===== src/rtl/fetch_queue_stage_pkg.sv =====
// Shared types and helpers for the instruction fetch queue stage.
// Halfwords are the unit of storage; instructions are one or two halfwords.
package fetch_queue_stage_pkg;

    localparam int         HW_W        = 16;
    localparam logic [6:0] HALT_OPCODE = 7'b1111111;

    typedef struct packed {
        logic [31:0] pc;
        logic [31:0] instr;
        logic        compressed;
    } fetch_out_t;

    function automatic logic is_compressed(input logic [HW_W-1:0] hw);
        return hw[1:0] != 2'b11;
    endfunction

endpackage


===== src/rtl/fetch_queue_stage_halfword_fifo.sv =====
// Halfword queue with 0/1/2 push and 0/1/2 pop per cycle and a two-entry head peek.
// DEPTH must be a power of two so the pointers wrap by natural overflow.
module halfword_fifo
    import fetch_queue_stage_pkg::*;
#(
    parameter int DEPTH = 8
) (
    input  logic                     clk,
    input  logic                     rst,
    input  logic                     clear,
    input  logic [1:0]               push_cnt,
    input  logic [HW_W-1:0]          push_lo,
    input  logic [HW_W-1:0]          push_hi,
    input  logic [1:0]               pop_cnt,
    output logic [$clog2(DEPTH):0]   count,
    output logic [HW_W-1:0]          head,
    output logic [HW_W-1:0]          head_next
);

    localparam int AW = $clog2(DEPTH);

    logic [HW_W-1:0] mem [DEPTH];
    logic [AW-1:0]   wr_ptr;
    logic [AW-1:0]   rd_ptr;
    logic [AW-1:0]   wr_ptr_nxt;
    logic [AW-1:0]   rd_ptr_nxt;

    assign wr_ptr_nxt = wr_ptr + AW'(1);
    assign rd_ptr_nxt = rd_ptr + AW'(1);

    always_ff @(posedge clk) begin
        if (rst || clear) begin
            wr_ptr <= '0;
            rd_ptr <= '0;
            count  <= '0;
        end else begin
            wr_ptr <= wr_ptr + AW'(push_cnt);
            rd_ptr <= rd_ptr + AW'(pop_cnt);
            count  <= count + (AW+1)'(push_cnt) - (AW+1)'(pop_cnt);
        end
    end

    // Storage needs no reset; entries are only observed once count covers them.
    always_ff @(posedge clk) begin
        if (!clear) begin
            if (push_cnt != 2'd0) begin
                mem[wr_ptr] <= push_lo;
            end
            if (push_cnt == 2'd2) begin
                mem[wr_ptr_nxt] <= push_hi;
            end
        end
    end

    assign head      = mem[rd_ptr];
    assign head_next = mem[rd_ptr_nxt];

endmodule


===== src/rtl/fetch_queue_stage.sv =====
// Instruction fetch: word reads into a halfword prefetch queue, 16/32-bit extraction
// to decode over valid/ready, redirect flush, halt detection and UART load mode.
module fetch_queue_stage
    import fetch_queue_stage_pkg::*;
#(
    parameter int          QUEUE_DEPTH = 8,
    parameter logic [31:0] RESET_PC    = 32'h0000_0000
) (
    input  logic        clk,
    input  logic        rst,
    input  logic        start,
    input  logic [31:0] write_byte_address,
    input  logic [31:0] write_instr_data,
    input  logic        write_instr_valid,
    input  logic        redirect_valid,
    input  logic [31:0] redirect_pc,
    output logic [31:0] imem_addr,
    output logic        imem_req,
    output logic        imem_we,
    output logic [31:0] imem_wdata,
    input  logic [31:0] imem_rdata,
    output logic        out_valid,
    input  logic        out_ready,
    output logic [31:0] out_pc,
    output logic [31:0] out_instr,
    output logic        out_compressed,
    output logic        halted
);

    localparam int CW = $clog2(QUEUE_DEPTH);

    logic [31:0]     fetch_addr;
    logic [31:0]     head_pc;
    logic            skip_low;
    logic            inflight;
    logic            epoch;
    logic            resp_epoch;

    logic [CW:0]     count;
    logic [HW_W-1:0] head;
    logic [HW_W-1:0] head_next;
    logic [1:0]      push_cnt;
    logic [1:0]      pop_cnt;
    logic [HW_W-1:0] push_lo;
    logic [HW_W-1:0] push_hi;

    logic            run;
    logic            flush;
    logic            req;
    logic            resp_live;
    logic            head_c;
    logic            extract_ok;
    logic            halt_hit;
    logic            fire;
    logic [CW+1:0]   credit_sum;
    fetch_out_t      cur;

    assign run   = ~rst & start;
    assign flush = ~run | redirect_valid;

    halfword_fifo #(
        .DEPTH (QUEUE_DEPTH)
    ) u_fifo (
        .clk       (clk),
        .rst       (rst),
        .clear     (flush),
        .push_cnt  (push_cnt),
        .push_lo   (push_lo),
        .push_hi   (push_hi),
        .pop_cnt   (pop_cnt),
        .count     (count),
        .head      (head),
        .head_next (head_next)
    );

    always_comb begin
        head_c         = is_compressed(head);
        cur.pc         = head_pc;
        cur.instr      = head_c ? {16'h0000, head} : {head_next, head};
        cur.compressed = head_c;

        extract_ok = head_c ? (count >= (CW+1)'(1)) : (count >= (CW+1)'(2));
        // The halt word is masked in the cycle it is detected so it is never presented.
        halt_hit   = extract_ok & (cur.instr[6:0] == HALT_OPCODE);
        out_valid  = run & ~redirect_valid & extract_ok & ~halted & ~halt_hit;
        fire       = out_valid & out_ready;
        pop_cnt    = fire ? (head_c ? 2'd1 : 2'd2) : 2'd0;

        // Reserve room for the response already on its way plus the one being asked for.
        credit_sum = {1'b0, count} + (inflight ? (CW+2)'(4) : (CW+2)'(2));
        req        = run & ~halted & ~redirect_valid & (credit_sum <= (CW+2)'(QUEUE_DEPTH));

        resp_live  = inflight & (resp_epoch == epoch) & run & ~redirect_valid;
        push_cnt   = 2'd0;
        push_lo    = imem_rdata[15:0];
        push_hi    = imem_rdata[31:16];
        if (resp_live) begin
            if (skip_low) begin
                push_cnt = 2'd1;
                push_lo  = imem_rdata[31:16];
            end else begin
                push_cnt = 2'd2;
            end
        end

        if (start) begin
            imem_addr  = {fetch_addr[31:2], 2'b00};
            imem_req   = req;
            imem_we    = 1'b0;
            imem_wdata = 32'h0;
        end else begin
            imem_addr  = write_byte_address;
            imem_req   = 1'b0;
            imem_we    = write_instr_valid & ~rst;
            imem_wdata = write_instr_data;
        end
    end

    assign out_pc         = cur.pc;
    assign out_instr      = cur.instr;
    assign out_compressed = cur.compressed;

    always_ff @(posedge clk) begin
        if (!run) begin
            fetch_addr <= RESET_PC;
            head_pc    <= RESET_PC;
            skip_low   <= 1'b0;
            halted     <= 1'b0;
            inflight   <= 1'b0;
            epoch      <= 1'b0;
            resp_epoch <= 1'b0;
        end else if (redirect_valid) begin
            fetch_addr <= {redirect_pc[31:2], 2'b00};
            head_pc    <= redirect_pc;
            skip_low   <= redirect_pc[1];
            halted     <= 1'b0;
            inflight   <= 1'b0;
            // A response tagged with the old epoch can never be pushed after a flush.
            epoch      <= ~epoch;
        end else begin
            inflight <= req;
            if (req) begin
                fetch_addr <= fetch_addr + 32'd4;
                resp_epoch <= epoch;
            end
            if (resp_live) begin
                skip_low <= 1'b0;
            end
            if (halt_hit) begin
                halted <= 1'b1;
            end
            if (fire) begin
                head_pc <= head_pc + (head_c ? 32'd2 : 32'd4);
            end
        end
    end

endmodule

===== config.mk =====
export PLATFORM = asap7
export DESIGN_NAME = fetch_queue_stage
export DESIGN_NICKNAME = d
export VERILOG_FILES = /design/src/rtl/fetch_queue_stage_pkg.sv /design/src/rtl/fetch_queue_stage_halfword_fifo.sv /design/src/rtl/fetch_queue_stage.sv
export SDC_FILE = /design/constraint.sdc
export NUM_CORES = 1
export LEC_CHECK = 0
export BUFFER_PORTS_ARGS = -buffer_cell BUFx2_ASAP7_75t_R
export CAP_MARGIN = 20
export CELL_PAD_IN_SITES_DETAIL_PLACEMENT = 2
export CELL_PAD_IN_SITES_GLOBAL_PLACEMENT = 2
export CORE_AREA = 1 1 24.6 24.8
export CORNER = TC
export DETAILED_ROUTE_END_ITERATION = 12
export DIE_AREA = 0 0 25.6 25.8
export PLACE_DENSITY = 0.91
export SLEW_MARGIN = 20
export SYNTH_ARGS = -nofsm -noshare
export SYNTH_HDL_FRONTEND = slang
export SYNTH_SLANG_ARGS = --single-unit

===== constraint.sdc =====
# times in ps, capacitances in fF
create_clock -name clk -period 780 [get_ports clk]
set_input_delay 0 -clock clk [delete_from_list [all_inputs] [get_ports clk]]
set_output_delay 0 -clock clk [all_outputs]
set_load 1 [all_outputs]

==> results of run 1 <==
path summary, 6_finish.rpt:
| kind | to | start | cells past startpoint |
|---|---|---|---|
| min reg2reg | u_fifo.mem[2][13] | u_fifo.mem[2][13] | 1 |
| max reg2reg | u_fifo.count[3] | u_fifo.rd_ptr[1] | 15 |
| min | u_fifo.mem[2][13] | imem_rdata[29] | 6 |
| max | u_fifo.count[3] | u_fifo.rd_ptr[1] | 15 |
layer usage:
| layer | share of wire, % | wire length [um] | track usage (%) | vias up |
|---|---|---|---|---|
| M7 | 0 | 0 | 0 | - |
| M4 | 12 | 891 | 3.24 | 174 |
| M3 | 51 | 3840 | 28.8 | 1387 |
| M5 | 2.1 | 161 | 1.84 | 0 |
| M1 | - | - | - | 6698 |
| M6 | 0 | 0 | 0 | 0 |
| M2 | 35 | 2690 | 29.7 | 10600 |
where the power goes:
part	internal (W)	switching (W)	total, W
combinational	0.000124	0.0000948	0.000219
sequential	0.000338	0.0000199	0.000358
clock	0.000145	0.000124	0.000270
cell families after synthesis:
logic type | after synthesis | share of synthesized area (%)
adder cells (fa/ha/maj) | 4 | 0.375
AO/OA/AOI/OAI | 610 | 33.7
buffers and inverters | 269 | 8.14
XOR/XNOR | 12 | 0.970
flip-flops | 205 | 30.1
AND/OR/NAND/NOR | 590 | 26.6
per-stage QoR:
stage | std cells | worst slack, ps
after CTS | 2247 | 109
final | 2250 | 86.6
after global placement | 2015 | 130
after global routing | 2250 | 67.3
after floorplan | 1690 | 178
after detailed placement | 2015 | 114
area by class of cell:
cell class	instances	area [sq um]	area share, %
tap	174	5.07	2.15
clock inverter	3	0.510	0.216
sequential	205	59.8	25.3
timing repair buffer	493	36.7	15.6
clock buffer	20	5.32	2.25
multi-input combinational	1216	122	51.9
inverter	139	6.14	2.60
cell usage after synthesis:
master      n  area [sq um]
AND2x2    115          10.1
AND3x1     53          4.64
AND4x1     15          1.53
AND5x1      9          1.05
AO211x2     1         0.233
AO21x1    178          15.6
AO221x1    36          5.25
AO22x1     38          4.99
AO32x1     33          3.85
AOI211x1   10          1.75
AOI21x1    27          3.15
AOI22x1     8          1.17
BUFx12f     1         0.262
BUFx2     119          8.68
BUFx3       5         0.437
BUFx4f      2         0.233
BUFx6f      3         0.437
DFFHQNx1  205          59.8
FAx1        3         0.612
INVx1     137          5.99
INVx2       2         0.117
MAJx2       1         0.131
NAND2x1   113          9.89
NAND2x2     1         0.146
NAND3x1     1         0.160
NOR2x1    133          11.6
NOR3x1      2         0.321
OA211x2   111          12.9
OA21x2    133          13.6
OA22x2      5         0.729
OA31x2      2         0.437
OAI21x1    27          3.15
OAI22x1     1         0.146
OR2x2      78          6.82
OR3x1      47          4.11
OR4x1      14          1.43
OR5x1       9          1.05
XNOR2x2    12          1.92
worst min-delay path, delay by kind of cell:
family / cells / cell delay (ps)
AOI/OAI and AO/OA: 2 / 30
buffers and inverters: 4 / 72
flip-flops by register name, indices dropped and copies added (netlist names):
signal and cells:
epoch 1, fetch_addr 30, halted 1, inflight 1, out_pc 32, resp_epoch 1, skip_low 1, u_fifo.count 4
u_fifo.mem 128, u_fifo.rd_ptr 3, u_fifo.wr_ptr 3
repair_timing:
item	CTS	global route
setup endpoints to repair	0	0
hold buffers	209	1
endpoints found under the hold margin	192	1
==> results.md, run 1 <==
* TritonCTS clock tree: done
* Static leakage at about 220 nW
* Wire length of the first global-routing pass at roughly 11000 um
* Count of distinct cell types in the synthesized netlist at 38
* Number of diodes added for antenna fixing at 0
* Tot GR Track Use at between 10% and 20%
* Number of nets in the synthesized netlist at approximately 1800
* Yosys warns at 1
* Total Neg Setup Slack at 0 ps
* Required time of the critical path at 849 ps
* Class of the most critical setup path: register to register
* Cells traversed along the worst timing path: INVx2 -> AOI21x1 -> AOI22x1 -> AOI211x1 -> BUFx3 -> OAI21x1 -> AND3x1 -> NAND2x1 -> FAx1 -> FAx1 -> INVx1 -> FAx1 -> XNOR2x2 -> XNOR2x2 -> AND2x2
* Sum of overflow across all layers after global routing at 0
* Startpoint type of the worst setup path: register
* Data arrival, critical path at 763 ps
* Gates resized, CTS repair at 0
* Sort of element at the end of the critical path: register
* Routed Wire Length at approximately 7600 um
* Max Fclk at approximately 1400 MHz
* Cell area after layout at ~240 sq um
* Weighted congestion at the end of routability-driven global placement at between 0.5 and 0.6
* Number of setup violations in the final report at 0
* Worst Hold Slack at slightly above 4 ps
* Maximum number of pins on one net before global-route repair at 81
* Max rail drop VDD at approximately 1.8 mV
* Final period util at 88.9%
* Most used cells in the layout excluding fill and tap cells: 477 x BUFx2, 204 x DFFHQNx1, 178 x AO21x1
* Library cell appearing most often on the critical path: FAx1
* FF+latch count, synth at 205
* DRC violation total after the first TritonRoute iteration at between 300 and 400
* Run status: finished, final reports clean
* Detailed-route DRC error count at 0
* Final Max Tran Viols at 0
* Top delay family on crit path: buffers and inverters
* TritonCTS buffer count at 14
* Final HPWL from detailed placement at 4660 um
* Clock latency at the later pin of the worst-skew pair at 84 ps
* R2R Setup Slk at about 87 ps
* Maximum single-stage delay on the critical path at approximately 110 ps
* Clock transition at the registers of the reported paths at 18 ps
* Layout Utilization at 42.7%
* Count of mapped cells out of synthesis at roughly 1700
* Max-cap violations at 0
* Count of buffers added by post-CTS timing repair for setup at 0
* Average vias per placed instance at approximately 8.4
* Number of buffers and inverters on the critical path at 3
* Total I/O pin count at about 270
* DIE AREA at ~660 sq um
* Number of global-route vias before repair at 17500
* Highest net fanout along the worst path at 30
* Remaining number of nets flagged by the antenna check after routing at 0
* Die H at between 20 and 30 um
* Combined area of all synthesized cells at about 200 sq um
* First drt pass iteration count at 7
* Clock net sink count at about 210
* Area after detailed placement at roughly 210 sq um
* Initial core utilization at between 30% and 40%
* Unrepaired setup endpoints after global routing: false
* Area growth syn-to-layout at 19.0%
* Number of rows in the core area at 87
* Post-Route Skew at ~8 ps
* Commonest non-fill, non-tap cell in the layout: BUFx2
* Avg Cell Area, Syn at 0.117 sq um
* Maximum root-to-sink buffer count at 3
* H-tree levels at 1
* # nets final at between 2000 and 2500
* Master of the slowest instance on the critical path: DFFHQNx3
* Hold Vio Cnt, Final at 0
* Final Power at roughly 0.00085 W
* Width of the die at 25.6 um
* Measured slew at the worst slew-check pin at roughly 270 ps
* Minimum period implied by the final worst setup slack at a little under 700 ps
* Routed length per placed instance at about 3.4 um
* Sequential share of the synthesized area at 30.1%
* Total vias in the final route at between 15000 and 20000
* Power density over cell area at ~3600 mW/mm^2
* Slew HR at roughly 14%
* Root buffer cell: BUFx8
* Fraction of layout instances using a drive strength above 1 at a little under half
* Port Buf Inserts at roughly 270
* Floorplan core area at 553 sq um
* Fill cell count at about 3500
* Path class of the lowest-slack min-delay path: primary input to register
Power figures use the tool's default switching activity.
==> run 2, diff against run 1 <==
CORE_AREA = 0.8 0.8 24.4 24.6   (was 1 1 24.6 24.8)
DIE_AREA = 0 0 25.2 25.4   (was 0 0 25.6 25.8)
==> run 2 against run 1 <==
Non-clock buffer count down 9. Total power fell by 0.77%. Largest cell class unchanged. Cell count fell by 0.27%. Core utilization shrank 0.74 points. Sequential power barely moved. Flip-flop and latch count unchanged. Die area down 3.1%. Via count decreased by 1.0%. Critical endpoint unchanged. Register-to-register slack better by 21 ps.
==> results.md, run 2 (same netlist as run 1, synthesis figures left out) <==
* Run status: finished, final reports clean (unchanged)
* Sort of element at the end of the critical path: register (unchanged)
* Flip-flop count of the largest register after layout at 128 (unchanged)
* Wire length on M2 at 2630 um (was 2690 um)
* Library cell appearing most often on the critical path: FAx1 (unchanged)
* Detailed-route DRC error count at 0 (unchanged)
* Final Max Tran Viols at 0 (unchanged)
* Path class of the lowest-slack min-delay path: primary input to register (unchanged)
* Post-Route Skew at 10.6 ps (was 8.04 ps)
* Pre-CTS WS at 121 ps (was 114 ps)
* Max-cap violations at 0 (unchanged)
* TritonCTS buffer count at 14 (unchanged)
* Net switching power at 0.000237 W (was 0.000239 W)
* Initial core utilization at 35.5% (was 35.9%)
* Floorplan core area at 559 sq um (was 553 sq um)
* Register bank with the most flops: u_fifo.mem (unchanged)
* Power density over cell area at 3580 mW/mm^2 (about the same)
* # nets final at 2197 (was 2206)
* Clock network power share at 31.6% (was 31.9%)
* Cells traversed along the worst timing path: BUFx3 -> AND2x2 -> AOI21x1 -> AOI211x1 -> AO211x2 -> OR5x1 -> AND3x1 -> NAND2x1 -> FAx1 -> FAx1 -> INVx1 -> FAx1 -> XNOR2x2 -> XNOR2x2 -> AND2x2 (was INVx2 -> AOI21x1 -> AOI22x1 -> AOI211x1 -> BUFx3 -> OAI21x1 -> AND3x1 -> NAND2x1 -> FAx1 -> FAx1 -> INVx1 -> FAx1 -> XNOR2x2 -> XNOR2x2 -> AND2x2)
* Number of rows in the core area at 88 (was 87)
* Comb power frac at 25.8% (about the same)
* Clock transition at the registers of the reported paths at 16 ps (was 18 ps)
* Sum of overflow across all layers after global routing at 0 (unchanged)
* Sw frac at 28.3% (about the same)
* Clock latency at the later pin of the worst-skew pair at 88 ps (was 84 ps)
* Final period util at 86.2% (was 88.9%)
* Slew HR at 19.7% (was 14.1%)
* Master of the slowest instance on the critical path: DFFHQNx3 (unchanged)
* Final setup margin at 107 ps (was 86.6 ps)
* Total Neg Setup Slack at 0 ps (unchanged)
* Maximum root-to-sink buffer count at 3 (unchanged)
* Startpoint type of the worst setup path: register (unchanged)
* Class of the most critical setup path: register to register (unchanged)
* Area growth syn-to-layout at 18.3% (was 19.0%)
* M3 WL at 3770 um (was 3840 um)
* DIE AREA at 640 sq um (was 660 sq um)
* Post-layout instance count excluding filler cells at 2244 (was 2250)
* Highest net fanout along the worst path at 41 (was 30)
* Wire length of the first global-routing pass at 10900 um (about the same)
* Internal power at 0.000602 W (was 0.000607 W)
* Port Buf Inserts at 266 (unchanged)
* H-tree levels at 1 (unchanged)
* Final HPWL from detailed placement at 4610 um (was 4660 um)
* Clock net sink count at 205 (unchanged)
* Total I/O pin count at 267 (unchanged)
* Routed Wire Length at 7410 um (was 7580 um)
* DRC violation total after the first TritonRoute iteration at 359 (was 302)
* TritonCTS clock tree: done (unchanged)
* Max rail drop VDD at 1.46 mV (was 1.80 mV)
* Remaining number of nets flagged by the antenna check after routing at 0 (unchanged)
* Most used cells in the layout excluding fill and tap cells: 471 x BUFx2, 204 x DFFHQNx1, 178 x AO21x1 (was 477 x BUFx2, 204 x DFFHQNx1, 178 x AO21x1)
* Post-Place Cells at 2017 (was 2015)
* Fraction of layout instances using a drive strength above 1 at 47.0% (was 47.2%)
* Average vias per placed instance at 8.32 (was 8.38)
* Number of setup violations in the final report at 0 (unchanged)
* Routed length per placed instance at 3.30 um (was 3.37 um)
* Maximum single-stage delay on the critical path at 106 ps (was 112 ps)
* Relative contribution of sequential cells to total power at 42.6% (was 42.3%)
* Tot GR Track Use at 13.5% (was 13.2%)
* First drt pass iteration count at 4 (was 7)
* Required time of the critical path at 848 ps (was 849 ps)
* Weighted congestion at the end of routability-driven global placement at 0.583 (was 0.573)
* Number of global-route vias before repair at 17700 (was 17500)
* Unrepaired setup endpoints after global routing: false (unchanged)
* Commonest non-fill, non-tap cell in the layout: BUFx2 (unchanged)
* Data arrival, critical path at 740 ps (was 763 ps)
* Measured slew at the worst slew-check pin at 257 ps (was 275 ps)
* Maximum number of pins on one net before global-route repair at 81 (unchanged)
* Hold Vio Cnt, Final at 0 (unchanged)
* Layout Utilization at 41.9% (was 42.7%)
* Number of diodes added for antenna fixing at 0 (unchanged)
* Gates resized, CTS repair at 0 (unchanged)
* Max Fclk at 1490 MHz (was 1440 MHz)
* Minimum period implied by the final worst setup slack at 673 ps (was 693 ps)
* Total vias in the final route at 18700 (was 18900)
* Die H at 25.4 um (was 25.8 um)
* Static leakage at 219 nW (was 221 nW)
* M4 WL at 784 um (was 891 um)
* Width of the die at 25.2 um (was 25.6 um)
* Root buffer cell: BUFx8 (unchanged)
## run 2: changes by cell type in the layout (fill, tap and decap cells not counted), sizes merged
cell,change
BUF,-8
CKINVDC,-1
INV,+1
## run 2: metal layers
metal,GRT usage [%],up-vias
M1,-,6681
M2,29.4,10500
M3,29.7,1311
M4,3.13,201
M5,2.64,2
M6,0,0
M7,0,-
## run 2: final cells by class
class                      instances  area (sq um)
tap                              176          5.13
timing repair buffer             484          35.6
clock buffer                      21          5.25
sequential                       205          59.8
multi-input combinational       1216           122
inverter                         139          6.14
clock inverter                     3         0.262
fill                            3550           325
## run 2: critical path, delay by kind of cell, from the launching register on
family	cells	cell delay, ps
AND/OR/NAND/NOR	5	172
adder cells (fa/ha/maj)	3	125
flip-flops	1	106
buffers and inverters	2	91
AO/OA/AOI/OAI	3	77
XOR/XNOR	2	70
## run 2: what timing repair did
item,4_1_cts,5_1_grt
endpoints found under the hold margin,192,0
setup endpoints to repair,0,0
hold buffers,203,0
setup buffers,0,0
## run 2: power by group through the flow
stage / sequential (W) / clock [W] / combinational, W
after floorplan: 0.000364 / 0 / 0.000136
after global placement: 0.000367 / 0 / 0.000189
after detailed placement: 0.000367 / 0 / 0.000192
after CTS: 0.000358 / 0.000263 / 0.000214
after global routing: 0.000358 / 0.000272 / 0.000226
final: 0.000358 / 0.000265 / 0.000217
## run 2: per-stage QoR
| stage | area [sq um] | hold slack, ps | total power (W) |
|---|---|---|---|
| floorplan | 198 | 4.75 | 0.000500 |
| global placement | 214 | 26.1 | 0.000555 |
| detailed placement | 214 | 26.8 | 0.000559 |
| CTS | 235 | 0.286 | 0.000834 |
| global route | 235 | 1.27 | 0.000856 |
| finish | 235 | 1.21 | 0.000840 |
## run 2: final timing paths
| check | slack (ps) | cells past startpoint | to | from |
|---|---|---|---|---|
| max | 107 | 15 | u_fifo.count[3] | u_fifo.rd_ptr[1] |
| min | 1 | 5 | out_pc[29] | redirect_pc[29] |
| max reg2reg | 107 | 15 | u_fifo.count[3] | u_fifo.rd_ptr[1] |
| min reg2reg | 54 | 1 | u_fifo.mem[2][13] | u_fifo.mem[2][13] |
